<file path="src/rtl/display_scan_ctrl.sv">
// display_scan_ctrl: two-digit scan controller for the 4-bit display path.
// Digit 0 shows the dip-switch nibble and digit 1 shows the syndrome nibble.
// Every digit slot begins with an anode-off blanking gap, so the nibble and
// the anodes never change together. The state, counter and outputs are all
// registered. The output registers are loaded from the next-state values,
// so each output always matches the state that the controller is in.
module display_scan_ctrl #(
    parameter int CLK_HZ       = 27000000,
    parameter int SCAN_HZ      = 1000,
    parameter int BLANK_CYCLES = 64
) (
    input  logic       clk,
    input  logic       rst,
    input  logic       en,
    input  logic [3:0] i,
    input  logic [3:0] p,
    output logic       sel,
    output logic [3:0] w,
    output logic [1:0] an_n,
    output logic       frame_tick
);

    localparam int DWELL = CLK_HZ / (2 * SCAN_HZ);
    localparam int CW    = (DWELL > 1) ? $clog2(DWELL) : 1;

    // Last count of the blanking gap and of the visible part of a slot.
    localparam logic [CW-1:0] BLANK_LAST = CW'((BLANK_CYCLES > 0) ? BLANK_CYCLES - 1 : 0);
    localparam logic [CW-1:0] SHOW_LAST  = CW'(DWELL - BLANK_CYCLES - 1);
    localparam logic [CW-1:0] CNT_ZERO   = CW'(0);
    localparam logic [CW-1:0] CNT_ONE    = CW'(1);

    if (BLANK_CYCLES >= DWELL || DWELL < 2) begin : g_bad_params
        $error("display_scan_ctrl: BLANK_CYCLES must be < DWELL and DWELL must be >= 2");
    end

    typedef enum logic [1:0] {
        ST_IDLE  = 2'd0,
        ST_BLANK = 2'd1,
        ST_SHOW  = 2'd2
    } state_t;

    // Start of a slot: go to the blanking gap, or straight to SHOW when there is no gap.
    localparam state_t SLOT_START = (BLANK_CYCLES == 0) ? ST_SHOW : ST_BLANK;

    state_t        state_r, state_s;
    logic [CW-1:0] cnt_r, cnt_s;
    logic          sel_r, sel_s;
    logic [3:0]    w_r, w_s;
    logic [1:0]    an_n_r, an_n_s;
    logic          tick_r, tick_s;

    // Next state, slot counter and digit select. A low en overrides everything else.
    always_comb begin
        state_s = state_r;
        cnt_s   = cnt_r;
        sel_s   = sel_r;
        if (!en) begin
            state_s = ST_IDLE;
            cnt_s   = CNT_ZERO;
            sel_s   = 1'b0;
        end else begin
            case (state_r)
                ST_IDLE: begin
                    state_s = SLOT_START;
                    cnt_s   = CNT_ZERO;
                    sel_s   = 1'b0;
                end
                ST_BLANK: begin
                    if (cnt_r == BLANK_LAST) begin
                        state_s = ST_SHOW;
                        cnt_s   = CNT_ZERO;
                    end else begin
                        cnt_s = cnt_r + CNT_ONE;
                    end
                end
                ST_SHOW: begin
                    if (cnt_r == SHOW_LAST) begin
                        state_s = SLOT_START;
                        cnt_s   = CNT_ZERO;
                        sel_s   = ~sel_r;
                    end else begin
                        cnt_s = cnt_r + CNT_ONE;
                    end
                end
                default: begin
                    state_s = ST_IDLE;
                    cnt_s   = CNT_ZERO;
                    sel_s   = 1'b0;
                end
            endcase
        end
    end

    // Output values for the upcoming cycle, derived from the next state.
    // frame_tick is set for the last visible cycle of digit 1.
    always_comb begin
        an_n_s = 2'b11;
        w_s    = w_r;
        tick_s = 1'b0;
        case (state_s)
            ST_BLANK: begin
                w_s = sel_s ? p : i;
            end
            ST_SHOW: begin
                w_s    = sel_s ? p : i;
                an_n_s = sel_s ? 2'b01 : 2'b10;
                tick_s = sel_s && (cnt_s == SHOW_LAST);
            end
            default: begin
                w_s = w_r;
            end
        endcase
    end

    // State, counter and output registers with a synchronous reset.
    always_ff @(posedge clk) begin
        if (rst) begin
            state_r <= ST_IDLE;
            cnt_r   <= CNT_ZERO;
            sel_r   <= 1'b0;
            w_r     <= 4'h0;
            an_n_r  <= 2'b11;
            tick_r  <= 1'b0;
        end else begin
            state_r <= state_s;
            cnt_r   <= cnt_s;
            sel_r   <= sel_s;
            w_r     <= w_s;
            an_n_r  <= an_n_s;
            tick_r  <= tick_s;
        end
    end

    assign sel        = sel_r;
    assign w          = w_r;
    assign an_n       = an_n_r;
    assign frame_tick = tick_r;

endmodule

</file>
<file path="config.mk">
export PLATFORM = asap7
export DESIGN_NAME = display_scan_ctrl
export DESIGN_NICKNAME = d
export VERILOG_FILES = /design/src/rtl/display_scan_ctrl.sv
export SDC_FILE = /design/constraint.sdc
export NUM_CORES = 1
export LEC_CHECK = 0
export BUFFER_PORTS_ARGS = -buffer_cell BUFx2_ASAP7_75t_R
export CORE_UTILIZATION = 30
export CORNER = BC
export DETAILED_ROUTE_END_ITERATION = 6
export GPL_TIMING_DRIVEN = 0
export MAX_ROUTING_LAYER = M5
export SYNTH_ARGS = -nofsm -noshare
export SYNTH_HDL_FRONTEND = slang
export SYNTH_SLANG_ARGS = --single-unit
export TNS_END_PERCENT = 5
</file>
<file path="constraint.sdc">
# times in ps, capacitances in fF
create_clock -name clk -period 500 [get_ports clk]
set_clock_uncertainty 15 [all_clocks]
set_input_delay 100 -clock clk [delete_from_list [all_inputs] [get_ports clk]]
set_output_delay 100 -clock clk [all_outputs]
set_load 0.5 [all_outputs]
</file>
---- After elaboration in Yosys (flattened, before gate mapping) ----
Cells that the tools add are included.
storage, ports and cells
  register bits ........................... 24
  input port bits ......................... 11
  output and inout bits ................... 8
  word-level logic and storage cells ...... 33
operators by class
  add/sub/neg operators ................... 1
  eq/ne operators ......................... 7
  muxes and demuxes ....................... 13
  bitwise operators ....................... 2
  reduce and logical (&&, ||, !) cells .... 4
operators with widths
  cell                                             count
  2-to-1 mux 14 bit                                3
  == test 14 bit (second input constant)           2
  case mux 14 bit (2 select lines)                 1
  adder 14 x 1 -> 14 bit (second input constant)   1
  == test 14 x 6 -> 1 bit (second input constant)  1
  2-to-1 mux 2 bit                                 4
  case mux 2 bit (3 select lines)                  1
  == test 2 x 1 -> 1 bit (second input constant)   2
  == test 2 bit (second input constant)            2
  2-to-1 mux 4 bit                                 1
  OR reduction 2 bit                               2
  zero test 2 bit                                  1
  2-to-1 mux 1 bit                                 2
  NOT 1 bit                                        2
  case mux 1 bit (2 select lines)                  1
  logical AND 1 bit                                1

---- Logic depth before layout (Yosys ltp) ----
Gate-level depths: netlist of the first run.
  word-level depth ........................ 7
  gate-level depth with buffers ........... 7
  depth with buffers taken out ............ 5

---- Least setup slack after synthesis of the first run ----
No wires, ideal clock.
  path kind ............................... input port to flip-flop
  start ................................... input rst
  end ..................................... register tick_r (netlist: frame_tick)
  setup time .............................. 14.9 ps
  data arrival time ....................... 204.6 ps
  required time ........................... 470.1 ps
  path slack .............................. 265.5 ps
  cell stages on the path ................. 6
  path buffers ............................ 1
  cells stage by stage .................... INVx1 AND2x2 AND3x1 AO32x1 BUFx3 AND5x1
between the ends
  word-level cells in the longest chain between the ends .. 1
RTL lines
  what                                 RTL line  RTL
  start: declaration                   13        input logic rst,
  OR reduction 2 bit (no source line)  n/a
  end signal: assignment               130       tick_r <= tick_s;
  end: declaration                     50        logic tick_r, tick_s;
Every way passes these cells.
A chain may end at the register's enable or synchronous reset.

---- Worst setup path after layout of the first run ----
  start ................................... register cnt_r[1]
  end ..................................... register tick_r (netlist: frame_tick)
between the ends
  word-level cells in the longest chain between the ends .. 7
  elaborated cells between the ends (all ways) .. 19
  classes of those cells .................. add/sub (1); eq/ne (4); mux (11); bitwise (1); reduce/logical (2)
RTL lines
  what                                                                            RTL line  RTL
  start: declaration                                                              46        logic [CW-1:0] cnt_r, cnt_s;
  start signal: assignment                                                        126       cnt_r <= cnt_s;
  parallel branches: the longest is 7 deep, another holds adder 14 x 1 -> 14 bit  n/a
Several ways; the timed one is not identified.

==> results of run 1 <==
routing by layer:
layer | share of wire, % | global-route usage (%) | wire [um] | vias up
M1 | - | - | - | 577
M2 | 46 | 10.2 | 152 | 684
M3 | 47 | 7.98 | 153 | 37
M4 | 4.0 | 1.31 | 13 | 12
M5 | 3.0 | 1.15 | 10 | 0
M6 | 0 | - | 0 | 0
M7 | 0 | - | 0 | -
stage by stage:
step                      hold WS (ps)  instance area [um2]  worst slack [ps]
after floorplan                   29.1                 19.4               265
after global placement            30.3                 22.4               234
after detailed placement          30.9                 22.4               234
after CTS                         32.4                 22.7               255
after global routing              33.9                 22.7               248
final                             32.0                 22.7               255
layout make-up:
| class | instances | area (um2) |
|---|---|---|
| flip-flops and latches | 24 | 7.00 |
| well taps | 58 | 1.69 |
| fillers | 301 | 39.9 |
| clock buffers | 4 | 0.335 |
| plain buffers | 9 | 0.744 |
| inverters | 21 | 0.919 |
| repair buffers | 18 | 1.31 |
| multi-input cells | 102 | 10.7 |
cells by family (layout without fill, tap and decap cells):
group,after synthesis,in the layout,share of synthesized area [%]
and+or+nand+nor,75,75,36.6
buffers and inverters,30,52,8.58
DFF,24,24,36.1
AOI/OAI and AO/OA,23,23,15.3
xor gates and xnor gates,4,4,3.39
final timing paths:
| kind | from | to | slack (ps) | cells after the start |
|---|---|---|---|---|
| worst max-delay path | cnt_r[1] | frame_tick | 255 | 5 |
| worst max register to register | cnt_r[1] | frame_tick | 255 | 5 |
| worst min register to register | w[0] | w[0] | 32 | 2 |
| worst min-delay path | w[0] | w[0] | 32 | 2 |
layout by cell type (no fill, tap or decap), types with 6 or more instances in the layout:
cell type and count:
NAND2x1 12, BUFx2 28, NOR2x1 11, AND4x1 9, AOI211x1 6, OR2x2 6
DFFHQNx1 24, INVx1 21, AND2x2 9, AND3x1 10
state kept, by name, indices dropped and copies added, names as in the netlist:
name        cells
cnt_r          14
sel             1
state_r         2
an_n            2
w               4
frame_tick      1
worst register-to-register path, stage delays in order, from the launching register on:
cell and delay, ps:
DFFHQNx1 54, OR5x1 50, OR4x1 46, NAND2x1 19, OA211x2 22, AND5x1 30
Yosys cell counts, drive strengths merged, types with 3 or more instances:
cell type | instances | share of area [%]
AND2 | 9 | 4.1
AND3 | 10 | 4.5
AND4 | 9 | 4.7
AO21 | 5 | 2.3
AOI211 | 6 | 5.4
BUF | 9 | 3.8
DFFHQN | 24 | 36
INV | 21 | 4.7
NAND2 | 12 | 5.4
NOR2 | 11 | 5.0
OA21 | 3 | 1.6
OAI21 | 3 | 1.8
OR2 | 6 | 2.7
OR3 | 5 | 2.3
OR4 | 5 | 2.6
OR5 | 4 | 2.4
power groups by stage:
stage / registers, mW / logic (mW) / clock network (mW)
4_1_cts: 0.0737 / 0.0105 / 0.0368
3_3_place_gp: 0.0765 / 0.0104 / 0
5_1_grt: 0.0738 / 0.0110 / 0.0386
3_5_place_dp: 0.0765 / 0.0104 / 0
6_report: 0.0737 / 0.0104 / 0.0359
2_1_floorplan: 0.0764 / 0.00663 / 0
==> run_results.csv, run 1 <==
group,metric,value,unit
sta,fmax,4.08,GHz
floorplan,dieArea,101,um2
sta,slew_viol_final,0,
pwr,internal_power,0.0911,mW
routing,vias,1310,
synthesis,ys_types,28,
synthesis,syn_avg_cell_area,0.124,um2
routing,dr.pass1.iters,2,
synthesis,async_flop_share,0,%
pwr,power,0.120,mW
routing,wirelength,328,um
floorplan,die_h,10.0,um
pwr,pwr-share-clk,30.0,%
synthesis,syn_area,19.4,um2
setup_path,setup.worst_path.start_class,"flip-flop",
synthesis,syn_inst,156,
setup_path,crit_path_cell_trace,"OR5x1 > OR4x1 > NAND2x1 > OA211x2 > AND5x1",
floorplan,rows,29,
synthesis,synth_seq_cells,24,
cts,clock_latency,36,ps
pwr,worst_ir_drop_vdd,1.39,mV
global_route,globalRouteOverflowTotal,0,
setup_path,slowest_stage,"DFFHQNx1",
placed_design,gp_congestion,0.581,
setup_path,cp_max_fo,7,
pwr,swShare,24.1,%
pwr,leakage,13.1,nW
cts,cts.path.max_buffers,2,
cts,cts_resized,0,
cts,clock_sinks,24,
sta,relSlewSlack,86.3,%
cts,cts_made_buffers,3,
sta,tns,0,ps
routing,routedWlPerCell,1.39,um
synthesis,yosysWarnings,1,
placed_design,io_buffer_count,18,
floorplan,dieWidth,10.0,um
setup_path,cp_top_family,"simple AND/OR/NAND/NOR gates",
pwr,p_per_area,5290,nW/um2
synthesis,syn_nets,167,
routing,drc,0,
setup_path,critPathArrivalTime,258,ps
sta,rsz0062_at_grt,"false",
routing,drt_iter0_drc,43,
synthesis,seq_area_frac_synth,36.1,%
sta,finalCritPeriodShare,49.0,%
sta,worstMarginPinSlew,43.9,ps
synthesis,synth_ff_type,"DFFHQNx1",
routing,via_per_inst,5.55,
setup_path,crit_type,"reg2reg",
floorplan,num_io_pins,19,
final_layout,layout.nets,190,
run,cap_violations,0,
global_route,track_usage,5.52,%
floorplan,core_area,62.6,um2
cts,root_buffer,"BUFx2",
global_route,grt_max_degree,14,
pwr,pwr-share-comb,8.7,%
cts,cts.clk_slew.worst_paths,31,ps
pwr,p_seq_share,61.4,%
cts,cts_setup_buffers,0,
global_route,grt_first_pass_wirelength,556,um
setup_path,critPathMaxStageDelay,54,ps
status,outcome,"completed",
setup_path,required,512,ps
final_layout,final-instance-count-excl-fill,236,
final_layout,finish.utilization,36.3,%
floorplan,initial_utilization,30.9,%
cts,h-tree-depth,1,
sta,hold_violations,0,
cts,holdBufCountCts,0,
placed_design,hpwlAfterDp,253,um
hold_path,hold_path_class,"reg2reg",
sta,min_period,245,ps
global_route,grt_pass1_vias,1294,
setup_path,cp_num_buf_inv,0,
sta,setup_viol,0,
pwr,power.switching,0.0289,mW
final_layout,syn_to_final_growth,17.2,%
routing,ant_nets,0,
final_layout,antenna_cells,0,
final_layout,layout-drive-gt1-share,30.9,%
cts,cts_tree,"done",
setup_path,end_kind,"flip-flop",
placed_design,placed_cells,232,
Note: power is estimated with default switching activity, not from simulation.
==> run 2: changes to the inputs <==
==> constraint.sdc (replaced) <==
# times in ps, capacitances in fF
create_clock -name clk -period 229 [get_ports clk]
set_clock_uncertainty 15 [all_clocks]
set_input_delay 45.8 -clock clk [delete_from_list [all_inputs] [get_ports clk]]
set_output_delay 45.8 -clock clk [all_outputs]
set_load 0.5 [all_outputs]
==> run 2 against run 1 <==
  * Via count grew 3.3%
  * Total power grew 120%
  * Largest power group unchanged
  * Maximum frequency grew 8.4%
  * Core utilization grew 2.1 points
  * Worst setup slack lost 250 ps
  * Sequential power grew 120%
  * Sequential share of layout area shrank 1.6 points
  * Critical endpoint unchanged
  * Register-to-register slack lost 250 ps
  * Die area is the same
  * Flip-flop and latch count is the same
==> run_results.csv, run 2 (synthesis gave the netlist of run 1 again) <==
group,metric,value,unit
pwr,leakage,15.4,nW
routing,dr.pass1.iters,3,
setup_path,critPathArrivalTime,239,ps
setup_path,required,242,ps
pwr,swShare,24.0,%
sta,setup_viol,0,
final_layout,register_area,7.01,um2
final_layout,layout-drive-gt1-share,38.0,%
setup_path,cp_max_fo,6,
cts,cts_tree,"done",
floorplan,dieWidth,10.0,um
floorplan,num_io_pins,19,
sta,min_period,226,ps
sta,hold_violations,0,
routing,wirelength,337,um
final_layout,fillers,316,
routing,ant_nets,0,
run,cap_violations,0,
routing,drt_iter0_drc,23,
pwr,pwr-share-clk,29.8,%
cts,clock_sinks,24,
pwr,power.switching,0.0630,mW
placed_design,hpwlAfterDp,250,um
cts,cts.path.max_buffers,2,
floorplan,initial_utilization,30.9,%
routing,wl_m4,14,um
floorplan,rows,29,
floorplan,dieArea,101,um2
routing,via_per_inst,5.41,
routing,drc,0,
floorplan,core_area,62.6,um2
final_layout,final_common_cell,"BUFx2",
setup_path,setup.worst_path.start_class,"flip-flop",
cts,cts_made_buffers,3,
final_layout,final-instance-count-excl-fill,250,
routing,vias,1353,
sta,whs,5.61,ps
global_route,grt_pass1_vias,1331,
final_layout,syn_to_final_growth,24.1,%
placed_design,gp_congestion,0.576,
final_layout,layout.nets,204,
status,outcome,"completed",
pwr,p_seq_share,61.2,%
setup_path,end_kind,"flip-flop",
sta,worstMarginPinSlew,43.2,ps
sta,finalCritPeriodShare,98.7,%
sta,slew_viol_final,0,
pwr,power,0.263,mW
cts,root_buffer,"BUFx2",
setup_path,crit_type,"reg2reg",
sta,tns,0,ps
routing,route.m3.wl,158,um
routing,wl_m2,152,um
pwr,worst_ir_drop_vdd,2.62,mV
global_route,track_usage,5.75,%
placed_design,io_buffer_count,18,
cts,h-tree-depth,1,
hold_path,hold_path_class,"in2reg",
final_layout,largest_reg_flops,14,
global_route,globalRouteOverflowTotal,0,
routing,routedWlPerCell,1.35,um
routing,maxUsedRoutingLayer,"M5",
floorplan,die_h,10.0,um
final_layout,multi_input_area,10.8,um2
pwr,p_per_area,10900,nW/um2
sta,relSlewSlack,86.5,%
pwr,internal_power,0.200,mW
final_layout,largest_register,"cnt_r",
final_layout,layout_common_cells,"28 x BUFx2, 23 x DFFHQNx1, 21 x INVx1",
final_layout,antenna_cells,0,
placed_design,placed_cells,232,
cts,clock_latency,36,ps
cts,cts.clk_slew.worst_paths,30,ps
global_route,grt_first_pass_wirelength,576,um
pwr,pwr-share-comb,9.0,%
global_route,grt_max_degree,14,
sta,fmax,4.42,GHz
## run 2: cell types whose count changed in the layout (fill, tap and decap cells not counted), sizes merged
cell and delta:
BUF +14
## run 2: cell type report
class                      count  area share [%]
timing repair buffer          32            10.6
clock buffer                   4            1.40
sequential                    24            29.2
buffer                         9            3.09
inverter                      21            3.82
multi-input combinational    102            44.9
tap                           58            7.04
## run 2: per-stage QoR
stage	setup slack (ps)	util (%)	cell area, um2
floorplan	0.502	-	19.4
global placement	-13.0	35.8	22.4
detailed placement	-11.9	35.8	22.4
CTS	0.226	37.4	23.4
global route	-0.576	38.4	24.0
finish	2.91	38.4	24.0
## run 2: power by group through the flow
stage	Combinational, mW	Clock [mW]	Sequential (mW)
floorplan	0.0145	0	0.167
global placement	0.0227	0	0.167
detailed placement	0.0228	0	0.167
CTS	0.0230	0.0798	0.161
global route	0.0251	0.0838	0.161
finish	0.0238	0.0782	0.161
## run 2: final timing paths
check | endpoint | slack, ps | cells past startpoint | from
worst max-delay path | frame_tick | 3 | 6 | cnt_r[0]
worst min-delay path | cnt_r[7] | 6 | 2 | rst
worst max register to register | frame_tick | 3 | 6 | cnt_r[0]
worst min register to register | w[0] | 31 | 2 | w[0]
## run 2: worst max-delay path, stage by stage, from the launching register on
cell and delay [ps]:
DFFHQNx1 42, BUFx6f 16, OR5x1 39, OR4x2 43, NAND2x2 13, OA211x2 20
AND5x1 27
## run 2: timing repair
item / in CTS / in global routing
endpoints found under the hold margin: 0 / 0
endpoints found under the setup margin: 5 / 5
setup buffers: 8 / 6
pin swaps: 3 / 6
resized for setup: 1 / 2
cloned: 0 / 0
hold buffers: 0 / 0
## run 2: per-layer routing
metal  vias to the layer above  GRT usage (%)
M7                           -              -
M6                           0              -
M5                           0           1.36
M4                          11           1.14
M3                          44           8.36
M2                         693           10.6
M1                         605              -
